===== config.mk =====
export PLATFORM = ihp-sg13g2
export DESIGN_NAME = mc_control_unit_flat
export DESIGN_NICKNAME = d
export VERILOG_FILES = /design/src/rtl/mc_ctrl_pkg.sv /design/src/rtl/mc_control_unit_if.sv /design/src/rtl/mc_control_unit_alu_op_decode.sv /design/src/rtl/mc_control_unit.sv /design/src/flat_wrapper.sv
export SDC_FILE = /design/constraint.sdc
export NUM_CORES = 1
export LEC_CHECK = 0
export BUFFER_PORTS_ARGS = -buffer_cell sg13g2_buf_4
export CAP_MARGIN = 40
export CORE_AREA = 35 35 98 101
export DETAILED_ROUTE_END_ITERATION = 10
export DIE_AREA = 0 0 133 136
export PLACE_DENSITY_LB_ADDON = 0.2
export SLEW_MARGIN = 5
export SYNTH_ARGS = -nofsm -noshare
export SYNTH_HDL_FRONTEND = slang
export SYNTH_SLANG_ARGS = --single-unit

===== constraint.sdc =====
create_clock -name clk -period 1.9 [get_ports clk]
set_input_delay 0.095 -clock clk [delete_from_list [all_inputs] [get_ports clk]]
set_output_delay 0.095 -clock clk [all_outputs]
set_load 0.01 [all_outputs]

===== src/rtl/mc_ctrl_pkg.sv =====
// mc_ctrl_pkg: shared opcode/func constants, ALUOp encoding, FSM state enum and ID dispatch
// Used by mc_control_unit and alu_op_decode. Configuration macro: MC_CTRL_ILLEGAL_HALT_EN
// (defined: undefined opcodes/funcs halt; undefined: they retire as NOPs).
package mc_ctrl_pkg;
   localparam logic [3:0] OP_BNE = 4'd0, OP_BEQ = 4'd1, OP_BGZ = 4'd2, OP_BLZ = 4'd3,
                          OP_ADI = 4'd4, OP_ORI = 4'd5, OP_LHI = 4'd6, OP_LWD = 4'd7,
                          OP_SWD = 4'd8, OP_JMP = 4'd9, OP_JAL = 4'd10, OP_RTYPE = 4'd15;
   localparam logic [5:0] FN_ADD = 6'd0, FN_SHR = 6'd7, FN_JPR = 6'd25, FN_JRL = 6'd26,
                          FN_WWD = 6'd28, FN_HLT = 6'd29;
   localparam logic [3:0] ALU_ADD = 4'd0, ALU_SUB = 4'd1, ALU_AND = 4'd2, ALU_ORR = 4'd3,
                          ALU_NOT = 4'd4, ALU_TCP = 4'd5, ALU_SHL = 4'd6, ALU_SHR = 4'd7,
                          ALU_LHI = 4'd8, ALU_ORI = 4'd9, ALU_BNE = 4'd10, ALU_BEQ = 4'd11,
                          ALU_BGZ = 4'd12, ALU_BLZ = 4'd13;
   typedef enum logic [4:0] {
      S_BOOT, S_IF, S_IF_INC, S_ID, S_EX_R, S_WB_R, S_EX_I, S_WB_I, S_EX_MEM, S_MEM_RD,
      S_WB_LD, S_MEM_WR, S_EX_BR, S_JMP, S_JAL, S_JPR, S_JRL, S_WWD, S_HLT
   } state_t;
   typedef enum logic [1:0] {CLS_ADD, CLS_R, CLS_I, CLS_BR} alu_cls_t;
   function automatic state_t id_next(input logic [3:0] op, input logic [5:0] fn);
      state_t ill;
`ifdef MC_CTRL_ILLEGAL_HALT_EN
      ill = S_HLT;
`else
      ill = S_IF;
`endif
      return op <= OP_BLZ   ? S_EX_BR  :
             op <= OP_LHI   ? S_EX_I   :
             op <= OP_SWD   ? S_EX_MEM :
             op == OP_JMP   ? S_JMP    :
             op == OP_JAL   ? S_JAL    :
             op != OP_RTYPE ? ill      :
             fn <= FN_SHR   ? S_EX_R   :
             fn == FN_JPR   ? S_JPR    :
             fn == FN_JRL   ? S_JRL    :
             fn == FN_WWD   ? S_WWD    :
             fn == FN_HLT   ? S_HLT    : ill;
   endfunction
endpackage


===== src/rtl/mc_control_unit_if.sv =====
// mc_control_unit_if: control unit <-> datapath bundle
// master (control unit): inputs opcode/func_code/inputReady, outputs every strobe/select/status.
// slave (datapath): the mirror image.
interface mc_control_unit_if;
   logic [3:0] opcode;
   logic [5:0] func_code;
   logic       inputReady;
   logic       PCWrite, PCWriteCond, IorD, MemRead, MemWrite, IRWrite, RegWrite, ALUSrcA;
   logic [1:0] PCSource, MemtoReg, RegDst, ALUSrcB;
   logic [3:0] ALUOp;
   logic       isWWD, isHalted, done;
   modport master (
      input  opcode, func_code, inputReady,
      output PCWrite, PCWriteCond, PCSource, IorD, MemRead, MemWrite, IRWrite, MemtoReg,
             RegDst, RegWrite, ALUSrcA, ALUSrcB, ALUOp, isWWD, isHalted, done
   );
   modport slave (
      output opcode, func_code, inputReady,
      input  PCWrite, PCWriteCond, PCSource, IorD, MemRead, MemWrite, IRWrite, MemtoReg,
             RegDst, RegWrite, ALUSrcA, ALUSrcB, ALUOp, isWWD, isHalted, done
   );
endinterface


===== src/rtl/mc_control_unit_alu_op_decode.sv =====
// alu_op_decode: combinational ALUOp select from opcode, func_code and the state's ALU class
// Ports: opcode, func_code (IR fields), cls (ALU class of current state) -> alu_op.
module alu_op_decode
   import mc_ctrl_pkg::*;
(
   input  logic [3:0] opcode,
   input  logic [5:0] func_code,
   input  alu_cls_t   cls,
   output logic [3:0] alu_op
);
   always_comb
      alu_op = cls == CLS_R  ? (func_code <= FN_SHR ? func_code[3:0] : ALU_ADD) :
               cls == CLS_I  ? (opcode == OP_ORI ? ALU_ORI : opcode == OP_LHI ? ALU_LHI : ALU_ADD) :
               cls == CLS_BR ? ALU_BNE + {2'b00, opcode[1:0]} :
               ALU_ADD;
endmodule


===== src/rtl/mc_control_unit.sv =====
// mc_control_unit: multi-cycle Moore control FSM (fetch/decode/execute/memory/write-back)
// Ports: clk, reset_n (async active-low), bus (mc_control_unit_if.master).
// Parameter STATE_W: state register width (>= 5). Macro MC_CTRL_ILLEGAL_HALT_EN selects
// halt-on-illegal instead of NOP-on-illegal.
module mc_control_unit
   import mc_ctrl_pkg::*;
#(
   parameter int STATE_W = 5
)(
   input logic               clk,
   input logic               reset_n,
   mc_control_unit_if.master bus
);
   logic [STATE_W-1:0] state_q;
   state_t             state, nxt;
   alu_cls_t           cls;
   logic               done_q, link;
   assign state    = state_t'(state_q[4:0]);
   assign bus.done = done_q;
   assign link     = state == S_JAL || state == S_JRL;
   assign cls      = (state == S_EX_R || state == S_WB_R) ? CLS_R :
                     state == S_EX_I  ? CLS_I  :
                     state == S_EX_BR ? CLS_BR : CLS_ADD;
   alu_op_decode u_alu_op_decode (
      .opcode    (bus.opcode),
      .func_code (bus.func_code),
      .cls       (cls),
      .alu_op    (bus.ALUOp)
   );
   // done flags the cycle after an instruction's last state: entry into IF (not from BOOT) or HLT.
   always_ff @(posedge clk or negedge reset_n)
      if (!reset_n) begin
         state_q <= STATE_W'(S_BOOT);
         done_q  <= 1'b0;
      end else begin
         state_q <= STATE_W'(nxt);
         done_q  <= (nxt == S_IF && state != S_IF && state != S_BOOT) || (nxt == S_HLT && state != S_HLT);
      end
   always_comb begin
      nxt             = S_IF;
      bus.PCWrite     = 1'b0;
      bus.PCWriteCond = 1'b0;
      bus.PCSource    = 2'b00;
      bus.IorD        = 1'b0;
      bus.MemRead     = 1'b0;
      bus.MemWrite    = 1'b0;
      bus.IRWrite     = 1'b0;
      bus.MemtoReg    = 2'b00;
      bus.RegDst      = 2'b00;
      bus.RegWrite    = 1'b0;
      bus.ALUSrcA     = 1'b0;
      bus.ALUSrcB     = 2'b00;
      bus.isWWD       = 1'b0;
      bus.isHalted    = 1'b0;
      case (state)
         S_IF:     begin nxt = bus.inputReady ? S_IF_INC : S_IF; bus.MemRead = 1'b1; bus.IRWrite = 1'b1; end
         S_IF_INC: begin nxt = S_ID; bus.ALUSrcB = 2'b01; bus.PCWrite = 1'b1; end
         S_ID:     begin nxt = id_next(bus.opcode, bus.func_code); bus.ALUSrcB = 2'b10; end
         S_EX_R:   begin nxt = S_WB_R; bus.ALUSrcA = 1'b1; end
         S_WB_R:   begin bus.ALUSrcA = 1'b1; bus.RegWrite = 1'b1; bus.RegDst = 2'b01; end
         S_EX_I:   begin nxt = S_WB_I; bus.ALUSrcA = 1'b1; bus.ALUSrcB = 2'b10; end
         S_WB_I:   bus.RegWrite = 1'b1;
         S_EX_MEM: begin nxt = bus.opcode == OP_LWD ? S_MEM_RD : S_MEM_WR; bus.ALUSrcA = 1'b1; bus.ALUSrcB = 2'b10; end
         S_MEM_RD: begin nxt = bus.inputReady ? S_WB_LD : S_MEM_RD; bus.IorD = 1'b1; bus.MemRead = 1'b1; end
         S_WB_LD:  begin bus.RegWrite = 1'b1; bus.MemtoReg = 2'b01; end
         S_MEM_WR: begin nxt = bus.inputReady ? S_IF : S_MEM_WR; bus.IorD = 1'b1; bus.MemWrite = 1'b1; end
         S_EX_BR:  begin bus.ALUSrcA = 1'b1; bus.PCWriteCond = 1'b1; bus.PCSource = 2'b01; end
         S_JMP, S_JAL, S_JPR, S_JRL: begin
            bus.PCWrite  = 1'b1;
            bus.PCSource = (state == S_JMP || state == S_JAL) ? 2'b10 : 2'b11;
            bus.RegWrite = link;
            bus.RegDst   = link ? 2'b10 : 2'b00;
            bus.MemtoReg = link ? 2'b10 : 2'b00;
         end
         S_WWD:    bus.isWWD = 1'b1;
         S_HLT:    begin nxt = S_HLT; bus.isHalted = 1'b1; end
         default:  nxt = S_IF;
      endcase
   end
endmodule

===== src/flat_wrapper.sv =====
// flat-port wrapper written by rule: the top's interface ports become plain ports
module mc_control_unit_flat import mc_ctrl_pkg::*;
#(
   parameter int STATE_W = 5
)
  (clk, reset_n, bus_opcode, bus_func_code, bus_inputReady, bus_PCWrite, bus_PCWriteCond, bus_PCSource, bus_IorD, bus_MemRead, bus_MemWrite, bus_IRWrite, bus_MemtoReg, bus_RegDst, bus_RegWrite, bus_ALUSrcA, bus_ALUSrcB, bus_ALUOp, bus_isWWD, bus_isHalted, bus_done);
  mc_control_unit_if bus_i ();
  input logic clk;
  input logic reset_n;
  input wire logic [$bits(bus_i.opcode)-1:0] bus_opcode;
  input wire logic [$bits(bus_i.func_code)-1:0] bus_func_code;
  input wire logic [$bits(bus_i.inputReady)-1:0] bus_inputReady;
  output wire logic [$bits(bus_i.PCWrite)-1:0] bus_PCWrite;
  output wire logic [$bits(bus_i.PCWriteCond)-1:0] bus_PCWriteCond;
  output wire logic [$bits(bus_i.PCSource)-1:0] bus_PCSource;
  output wire logic [$bits(bus_i.IorD)-1:0] bus_IorD;
  output wire logic [$bits(bus_i.MemRead)-1:0] bus_MemRead;
  output wire logic [$bits(bus_i.MemWrite)-1:0] bus_MemWrite;
  output wire logic [$bits(bus_i.IRWrite)-1:0] bus_IRWrite;
  output wire logic [$bits(bus_i.MemtoReg)-1:0] bus_MemtoReg;
  output wire logic [$bits(bus_i.RegDst)-1:0] bus_RegDst;
  output wire logic [$bits(bus_i.RegWrite)-1:0] bus_RegWrite;
  output wire logic [$bits(bus_i.ALUSrcA)-1:0] bus_ALUSrcA;
  output wire logic [$bits(bus_i.ALUSrcB)-1:0] bus_ALUSrcB;
  output wire logic [$bits(bus_i.ALUOp)-1:0] bus_ALUOp;
  output wire logic [$bits(bus_i.isWWD)-1:0] bus_isWWD;
  output wire logic [$bits(bus_i.isHalted)-1:0] bus_isHalted;
  output wire logic [$bits(bus_i.done)-1:0] bus_done;
  assign bus_i.opcode = bus_opcode;
  assign bus_i.func_code = bus_func_code;
  assign bus_i.inputReady = bus_inputReady;
  assign bus_PCWrite = bus_i.PCWrite;
  assign bus_PCWriteCond = bus_i.PCWriteCond;
  assign bus_PCSource = bus_i.PCSource;
  assign bus_IorD = bus_i.IorD;
  assign bus_MemRead = bus_i.MemRead;
  assign bus_MemWrite = bus_i.MemWrite;
  assign bus_IRWrite = bus_i.IRWrite;
  assign bus_MemtoReg = bus_i.MemtoReg;
  assign bus_RegDst = bus_i.RegDst;
  assign bus_RegWrite = bus_i.RegWrite;
  assign bus_ALUSrcA = bus_i.ALUSrcA;
  assign bus_ALUSrcB = bus_i.ALUSrcB;
  assign bus_ALUOp = bus_i.ALUOp;
  assign bus_isWWD = bus_i.isWWD;
  assign bus_isHalted = bus_i.isHalted;
  assign bus_done = bus_i.done;
  mc_control_unit #(.STATE_W(STATE_W)) u_core (.clk(clk), .reset_n(reset_n), .bus(bus_i));
endmodule

# After elaboration in Yosys (flattened, before gate mapping)
# Index checks and enable logic that the tools add are counted.
[op_classes] add_sub_neg=1 magnitude_cmp=4 n_eq_ne=35 mux=41 n_reduce_logical=15
[op_table] operator="two-way mux 5 bit" count=11
[op_table] operator="case mux 5 bit (9 select lines)" count=1
[op_table] operator="equality test 5 x 4 -> 1 bit (second input constant)" count=8
[op_table] operator="two-way mux 4 bit" count=7
[op_table] operator="equality test 6 x 5 -> 1 bit (second input constant)" count=4
[op_table] operator="equality test 5 x 3 -> 1 bit (second input constant)" count=4
[op_table] operator="equality test 5 bit (second input constant)" count=4
[op_table] operator="case mux 2 bit (2 select lines)" count=4
[op_table] operator="two-way mux 2 bit" count=7
[op_table] operator="equality test 4 x 3 -> 1 bit (second input constant)" count=3
[op_table] operator="equality test 5 x 1 -> 1 bit (second input constant)" count=2
[op_table] operator="equality test 5 x 2 -> 1 bit (second input constant)" count=2
[op_table] operator="two-way mux 1 bit" count=10
[op_table] operator="OR reduction 5 bit" count=2
[op_table] operator="equality test 4 bit (second input constant)" count=2
[op_table] operator="<= comparator 6 x 3 -> 1 bit (second input constant)" count=1
[op_table] operator="OR reduction 3 bit" count=2
[op_table] operator="inequality test 5 x 1 -> 1 bit (second input constant)" count=1
[op_table] operator="inequality test 5 bit (second input constant)" count=1
[op_table] operator="nonzero test 5 bit" count=1
[op_table] operator="adder 4 x 2 -> 4 bit (first input constant)" count=1
[op_table] operator="equality test 2 bit (second input constant)" count=2
[op_table] operator="<= comparator 4 x 2 -> 1 bit (second input constant)" count=1
[op_table] operator="<= comparator 4 x 3 -> 1 bit (second input constant)" count=1
[op_table] operator="other kinds (8)" count=14
[totals] reg_bits=6 inputBits=13 elab_cells=98

# Logic depth before layout (Yosys ltp)
# Gate-level depths: netlist (run 1).
[logic_depth] ltp_word=17 ltp_mapped=7

# Cells and area by module
# From an unflattened synthesis (run 1), not the netlist that was laid out.
[unflattened] hier_cells=150 area_unflattened_um2=1621.9
[modules_own_cells] mod="mc_control_unit" n_inst=1 cells_per_inst=133 area_per_inst_um2=1462.3 seq_area_each_um2=293.9
[modules_own_cells] mod="alu_op_decode" n_inst=1 cells_per_inst=17 area_per_inst_um2=159.7 seq_area_each_um2=0.0

# Worst setup path before layout (run 1)
# OpenSTA, ideal clock, no wires.
[synth_timing] path_kind="reg-to-output" startpoint="register u_core.state_q[1] (netlist: u_core.state[1])" endpoint="output port bus_RegDst[1]" t_arrival_ns=0.923 required_time_ns=1.805 slack_ns=0.882 stages_incl_launch_ff=6 n_path_buf=2 path_cell_list="dfrbpq_1 > buf_1 > nor3_1 > nand2_1 > a21oi_1 > buf_1"
[synth_via] elab_chain_cells=4 elab_cells_between_ends=9 classes_between="eq/ne: 5; mux: 2; reduce/logical: 2"
[synth_lines] element="start: declaration" line="mc_control_unit.sv:14" text="logic [STATE_W-1:0] state_q;"
[synth_lines] element="start signal: assignment" line="mc_control_unit.sv:33" text="state_q <= STATE_W'(S_BOOT);"
[synth_lines] element="start signal: assignment" line="mc_control_unit.sv:36" text="state_q <= STATE_W'(nxt);"
[synth_lines] element="equality test 5 x 4 -> 1 bit / equality test 5 bit (equally long branches)" line="mc_control_unit.sv:20, mc_control_unit.sv:55"
[synth_lines] element="logical OR 1 bit" line="mc_control_unit.sv:20" text="assign link = state == S_JAL || state == S_JRL;"
[synth_lines] element="two-way mux 2 bit" line="mc_control_unit.sv:72" text="bus.RegDst = link ? 2'b10 : 2'b00;"
[synth_lines] element="case mux 2 bit (2 select lines) *" line="mc_control_unit.sv:55" text="case (state)"
[synth_lines] element="end: declaration" line="flat_wrapper.sv:21" text="output wire logic [$bits(bus_i.RegDst)-1:0] bus_RegDst;"
# Mark *: on every way between the ends. The rest lies on a longest branch, timed or not.

# Final worst setup path (run 1)
[layout_timing] startpoint="register u_core.state_q[1] (netlist: u_core.state[1])" endpoint="output port bus_ALUOp[1]"
[layout_via] elab_chain_cells=8 elab_cells_between_ends=14 classes_between="eq/ne: 7; mux: 6; reduce/logical: 1"
[layout_lines] element="equality test 5 x 4 -> 1 bit" line="mc_control_unit.sv:23" text="state == S_EX_BR ? CLS_BR : CLS_ADD;"
[layout_lines] element="two-way mux 2 bit" line="mc_control_unit.sv:23"
[layout_lines] element="two-way mux 2 bit" line="mc_control_unit.sv:22" text="state == S_EX_I ? CLS_I :"
[layout_lines] element="two-way mux 2 bit *" line="mc_control_unit.sv:21" text="assign cls = (state == S_EX_R || state == S_WB_R) ? CLS_R :"
[layout_lines] element="equality test 2 bit" line="mc_control_unit_alu_op_decode.sv:14" text="cls == CLS_BR ? ALU_BNE + {2'b00, opcode[1:0]} :"
[layout_lines] element="two-way mux 4 bit" line="mc_control_unit_alu_op_decode.sv:14"
[layout_lines] element="two-way mux 4 bit" line="mc_control_unit_alu_op_decode.sv:13" text="cls == CLS_I ? (opcode == OP_ORI ? ALU_ORI : opcode == OP_LHI ? ALU_LHI : ALU_ADD) :"
[layout_lines] element="two-way mux 4 bit *" line="mc_control_unit_alu_op_decode.sv:12" text="alu_op = cls == CLS_R ? (func_code <= FN_SHR ? func_code[3:0] : ALU_ADD) :"
[layout_lines] element="end: declaration" line="flat_wrapper.sv:25" text="output wire logic [$bits(bus_i.ALUOp)-1:0] bus_ALUOp;"
# Marks and branches as above.

==> impl_metrics.env, run 1 <==
export IMPL_fp_row_count=16
export IMPL_start_kind="flop"
export IMPL_first_pass_iters=4
export IMPL_cts_buffers=3
export IMPL_synth_seq_cells=6
export IMPL_io_pins=36
export IMPL_hold_buffers=0
export IMPL_layout_drive_gt1_share_pct=22.6
export IMPL_num_tap_cells=0
export IMPL_numClockSinks=6
export IMPL_yosysTopAreaCellShare_pct=18.0
export IMPL_fanout_violations=0
export IMPL_drtIter0Drc=76
export IMPL_synth_avg_cell_area_um2=10.7
export IMPL_critPathKind="reg -> out"
export IMPL_max_slew_margin_pct=87.9
export IMPL_timing_hold_ws_ps=156
export IMPL_yosysUniqueCellTypes=28
export IMPL_fin_area_mm2=0.00213
export IMPL_cts_resized=0
export IMPL_clk_latency_ps=140
export IMPL_final_util_pct=56.1
export IMPL_root_buffer="buf_2"
export IMPL_crit_path_end_kind="primary output"
export IMPL_max_cap_violations=0
export IMPL_rsz0062_at_grt="false"
export IMPL_synthTopCellsByArea="dfrbpq_1 18%, o21ai_1 7.8%, nand2_1 7.1%, nor2_1 6.7%, a21oi_1 6.1%"
export IMPL_synth_common_cells="16 x nand2_1, 15 x nor2_1, 14 x inv_1, 14 x o21ai_1"
export IMPL_synth_seq_area_share_pct=18.0
export IMPL_cts_setup_buffers=0
export IMPL_p_per_area_mw_per_mm2=429
export IMPL_syn_nets=166
export IMPL_die_x_um=133
export IMPL_clockBufferDepth=2
export IMPL_crit_chain="buf_1, inv_1, nand3_1, nor4_1, nand2_1, o21ai_1, buf_4"
export IMPL_final_cells=190
export IMPL_portBuffers=35
export IMPL_vias_per_cell=6.16
export IMPL_postPlaceCellArea_mm2=0.00210
export IMPL_drtAntennaViolNets=0
export IMPL_core_mm2=0.00380
export IMPL_first_global_vias=1131
export IMPL_yosysWarnings=1
export IMPL_n_antenna_cell=0
export IMPL_timing_setup_tns_ps=0
export IMPL_grt_antenna_before_repair=0
export IMPL_track_usage_pct=3.46
export IMPL_post_dp_hpwl_um=4170
export IMPL_clk_pin_slew_ps=40
export IMPL_grt_pass1_wl_um=7240
export IMPL_avgRoutedWirePerCell_um=25.0
export IMPL_leakagePower_nw=117
export IMPL_netlist_area_mm2=0.00163
export IMPL_total_power_uw=914
export IMPL_start_util_pct=43.0
export IMPL_worstPathMaxFanout=8
export IMPL_yosysTopAreaCell="dfrbpq_1"
export IMPL_critPathRequiredTime_ps=1800
export IMPL_die_area_mm2=0.0181
export IMPL_final_setup_viol_count=0
export IMPL_place_inst=187
export IMPL_gp_congestion=0.498
export IMPL_skew_ps=1.22
export IMPL_drc_errors=0
export IMPL_post_place_ws_ps=559
export IMPL_fin_ws_ps=434
export IMPL_hold_violations=0
export IMPL_cts_htree_levels=1
export IMPL_grt_overflow_total=0
export IMPL_fill_cells=228
export IMPL_syn_inst=153
export IMPL_die_h_um=136
export IMPL_grt_max_degree=9
export IMPL_synthFlopType="dfrbpq_1"
export IMPL_hold_class="in -> async"
export IMPL_worstRegToRegCells=7
export IMPL_cp_slowest_cell="dfrbpq_1"
export IMPL_crit_arrival_ps=1370
export IMPL_slowest_delay_ps=250
export IMPL_cts_tree="done"
export IMPL_peakVddDrop_v=0.00449
export IMPL_fmax_mhz=682
export IMPL_wl_um=4750
export IMPL_period_share_pct=77.2
export IMPL_yosysMostFrequentCell="nand2_1"
export IMPL_multi_input_area_mm2=0.00116
export IMPL_min_period_ps=1470
export IMPL_nNetsFinal=205
export IMPL_timing_worst_slew_pin_value_ps=303
export IMPL_r2r_slack_ps=520
export IMPL_status="completed"
export IMPL_maxSlewViolCount=0
export IMPL_vias=1171
export IMPL_seq_area_um2=294
export IMPL_area_growth_pct=30.4
==> power by group <==
group	switching [mW]	internal (mW)	total, mW
Clock	0.0259	0.0309	0.0570
Sequential	0.0390	0.232	0.271
Combinational	0.336	0.250	0.586
Total	0.401	0.513	0.914
==> placed cells by master (no fill, tap or decap), types with 5 or more instances in the layout <==
master     n
inv_1     14
nand2_1   16
a21oi_1   11
dfrbpq_1   6
nand3_1   10
nor2_1    15
buf_4     35
buf_1      8
nand4_1    6
nand2b_1   5
o21ai_1   14
a22oi_1    6
nor2b_1   11
==> registers in the layout, summed over array words and instances (netlist names) <==
signal	cells
u_core.state	5
u_core.bus.done	1
==> cell families (layout without fill, tap and decap cells) <==
logic type             Yosys count  in the layout  synth area share (%)
AO/OA/AOI/OAI                   37             37                  22.9
XOR/XNOR                         1              1                 0.888
buffers and inverters           24             61                  11.1
flip-flops                       6              6                  18.0
AND/OR/NAND/NOR                 85             85                  47.2
==> final timing paths <==
kind,start,end
setup / recovery,u_core.state[1],bus_ALUOp[1]
hold / removal,reset_n,u_core.state[1]
setup reg to reg,u_core.state[1],u_core.bus.done
hold reg to reg,u_core.state[2],u_core.state[2]
max in group asynchronous,reset_n,u_core.state[4]
min in group clk,bus_inputReady,u_core.state[3]
==> critical path, delay by kind of cell (launching register included) <==
kind	cells	cell delay, ps
simple gates	3	470
buf+inv	3	450
flops	1	250
compound gates	1	60
==> metal layers <==
metal / vias up / global-route usage (%) / wire length, um
Metal1: 608 / - / -
Metal2: 539 / 9.46 / 2700
Metal3: 24 / 4.92 / 1980
Metal4: 0 / 0 / 71
Metal5: - / 0 / 0
==> layout make-up <==
cell class | count | area share (%)
Sequential cell | 6 | 13.8
Multi-Input combinational cell | 123 | 54.4
Timing Repair Buffer | 44 | 27.0
Inverter | 14 | 3.57
Clock buffer | 3 | 1.28
(Power assumes the default switching activity.)
==> inputs of run 2 (changes only) <==
Clock period 1.9 ns to 1.23 ns, I/O delays scaled along.
==> impl_metrics.env, run 2 (same netlist as run 1, synthesis figures left out) <==
export IMPL_status="completed"
export IMPL_gp_congestion=0.491
export IMPL_hold_buffers=0
export IMPL_avgRoutedWirePerCell_um=24.1
export IMPL_cp_slowest_cell="dfrbpq_1"
export IMPL_layout_drive_gt1_share_pct=25.1
export IMPL_grt_max_degree=9
export IMPL_fanout_violations=0
export IMPL_routed_wl_metal4_um=179
export IMPL_critPathKind="reg -> reg"
export IMPL_largest_reg_flops=5
export IMPL_fin_area_mm2=0.00226
export IMPL_die_x_um=133
export IMPL_min_period_ps=1160
export IMPL_clk_pin_slew_ps=40
export IMPL_worstPathMaxFanout=8
export IMPL_p_per_area_mw_per_mm2=662
export IMPL_clockBufferDepth=2
export IMPL_grt_antenna_before_repair=0
export IMPL_crit_chain="buf_4, inv_1, a22oi_1, a21oi_1, a221oi_1, nand4_1, a21oi_2"
export IMPL_place_inst=197
export IMPL_n_antenna_cell=0
export IMPL_core_mm2=0.00380
export IMPL_area_growth_pct=38.4
export IMPL_drtAntennaViolNets=0
export IMPL_wl_metal3_um=1990
export IMPL_first_global_vias=1150
export IMPL_track_usage_pct=3.55
export IMPL_die_area_mm2=0.0181
export IMPL_vias=1212
export IMPL_post_dp_hpwl_um=4170
export IMPL_crit_path_end_kind="flop"
export IMPL_fmax_mhz=863
export IMPL_fill_cells=227
export IMPL_timing_setup_tns_ps=0
export IMPL_grt_overflow_total=0
export IMPL_rsz0062_at_grt="false"
export IMPL_grt_pass1_wl_um=7270
export IMPL_clk_latency_ps=140
export IMPL_slowest_delay_ps=240
export IMPL_startpoint="u_core.state[0]"
export IMPL_start_util_pct=43.0
export IMPL_num_tap_cells=0
export IMPL_cts_tree="done"
export IMPL_post_place_ws_ps=88.6
export IMPL_most_common_layout_cells="36 x buf_4, 17 x buf_1, 16 x nand2_1"
export IMPL_cts_htree_levels=1
export IMPL_fin_ws_ps=70.8
export IMPL_max_slew_margin_pct=92.0
export IMPL_leakagePower_nw=110
export IMPL_fp_row_count=16
export IMPL_max_cap_violations=0
export IMPL_timing_worst_slew_pin_value_ps=200
export IMPL_hold_class="in -> async"
export IMPL_period_share_pct=94.2
export IMPL_maxSlewViolCount=0
export IMPL_skew_ps=3.01
export IMPL_drc_errors=0
export IMPL_root_buffer="buf_2"
export IMPL_portBuffers=35
export IMPL_first_pass_iters=4
export IMPL_reg2reg_from="u_core.state[0]"
export IMPL_nNetsFinal=218
export IMPL_wl_um=4900
export IMPL_final_common_cell="buf_4"
export IMPL_io_pins=36
export IMPL_numClockSinks=6
export IMPL_metal2Wirelength_um=2730
export IMPL_vias_per_cell=5.97
export IMPL_final_setup_viol_count=0
export IMPL_cts_buffers=3
export IMPL_drtIter0Drc=73
export IMPL_die_h_um=136
export IMPL_peakVddDrop_v=0.00814
export IMPL_hold_violations=0
export IMPL_postPlaceCellArea_mm2=0.00218
export IMPL_crit_arrival_ps=1180
export IMPL_start_kind="flop"
export IMPL_critPathRequiredTime_ps=1250
export IMPL_final_cells=203
run 2: worst paths after layout:
path                              endpoint  slack (ps)  cells past startpoint
max                        u_core.bus.done          70                      7
min                        u_core.state[4]         120                      1
max reg2reg                u_core.bus.done          70                      7
min reg2reg                u_core.state[3]         470                      3
max in group asynchronous  u_core.state[0]        1090                      1
min in group clk           u_core.state[3]         240                      4
run 2: layer usage:
metal / GRT usage [%] / share of wire [%]
Metal5: 0 / 0
Metal2: 9.94 / 56
Metal4: 0 / 3.7
Metal3: 4.87 / 41
run 2: cell type report:
class,instances,area (um^2),share of cell area [%]
Sequential cell,6,296,13.1
Timing Repair Buffer,57,682,30.2
Multi-Input combinational cell,123,1180,52.2
Inverter,14,76.2,3.37
Clock buffer,3,27.2,1.20
run 2: stage by stage:
step                total power [mW]  utilization [%]  hold WS [ps]
detailed placement              1.38             57.4           268
finish                          1.50             59.5           117
global placement                1.37             57.4           266
floorplan                      0.955                -           159
CTS                             1.47             58.1           117
global route                    1.62             59.5           112
run 2: power breakdown:
group / switching, mW / internal [mW] / total [mW]
Sequential: 0.0485 / 0.361 / 0.409
Combinational: 0.547 / 0.451 / 0.998
Clock: 0.0427 / 0.0478 / 0.0906
Total: 0.638 / 0.860 / 1.50
run 2: critical path, delay by kind of cell (launching register included):
family,cells,cell delay [ps]
buffers and inverters,2,200
and+or+nand+nor,1,190
AOI/OAI and AO/OA,4,420
DFF,1,240
run 2: timing repair:
action / in CTS / in global routing
setup buffers: 0 / 3
endpoints found under the setup margin: 0 / 11
resized for setup: 0 / 8
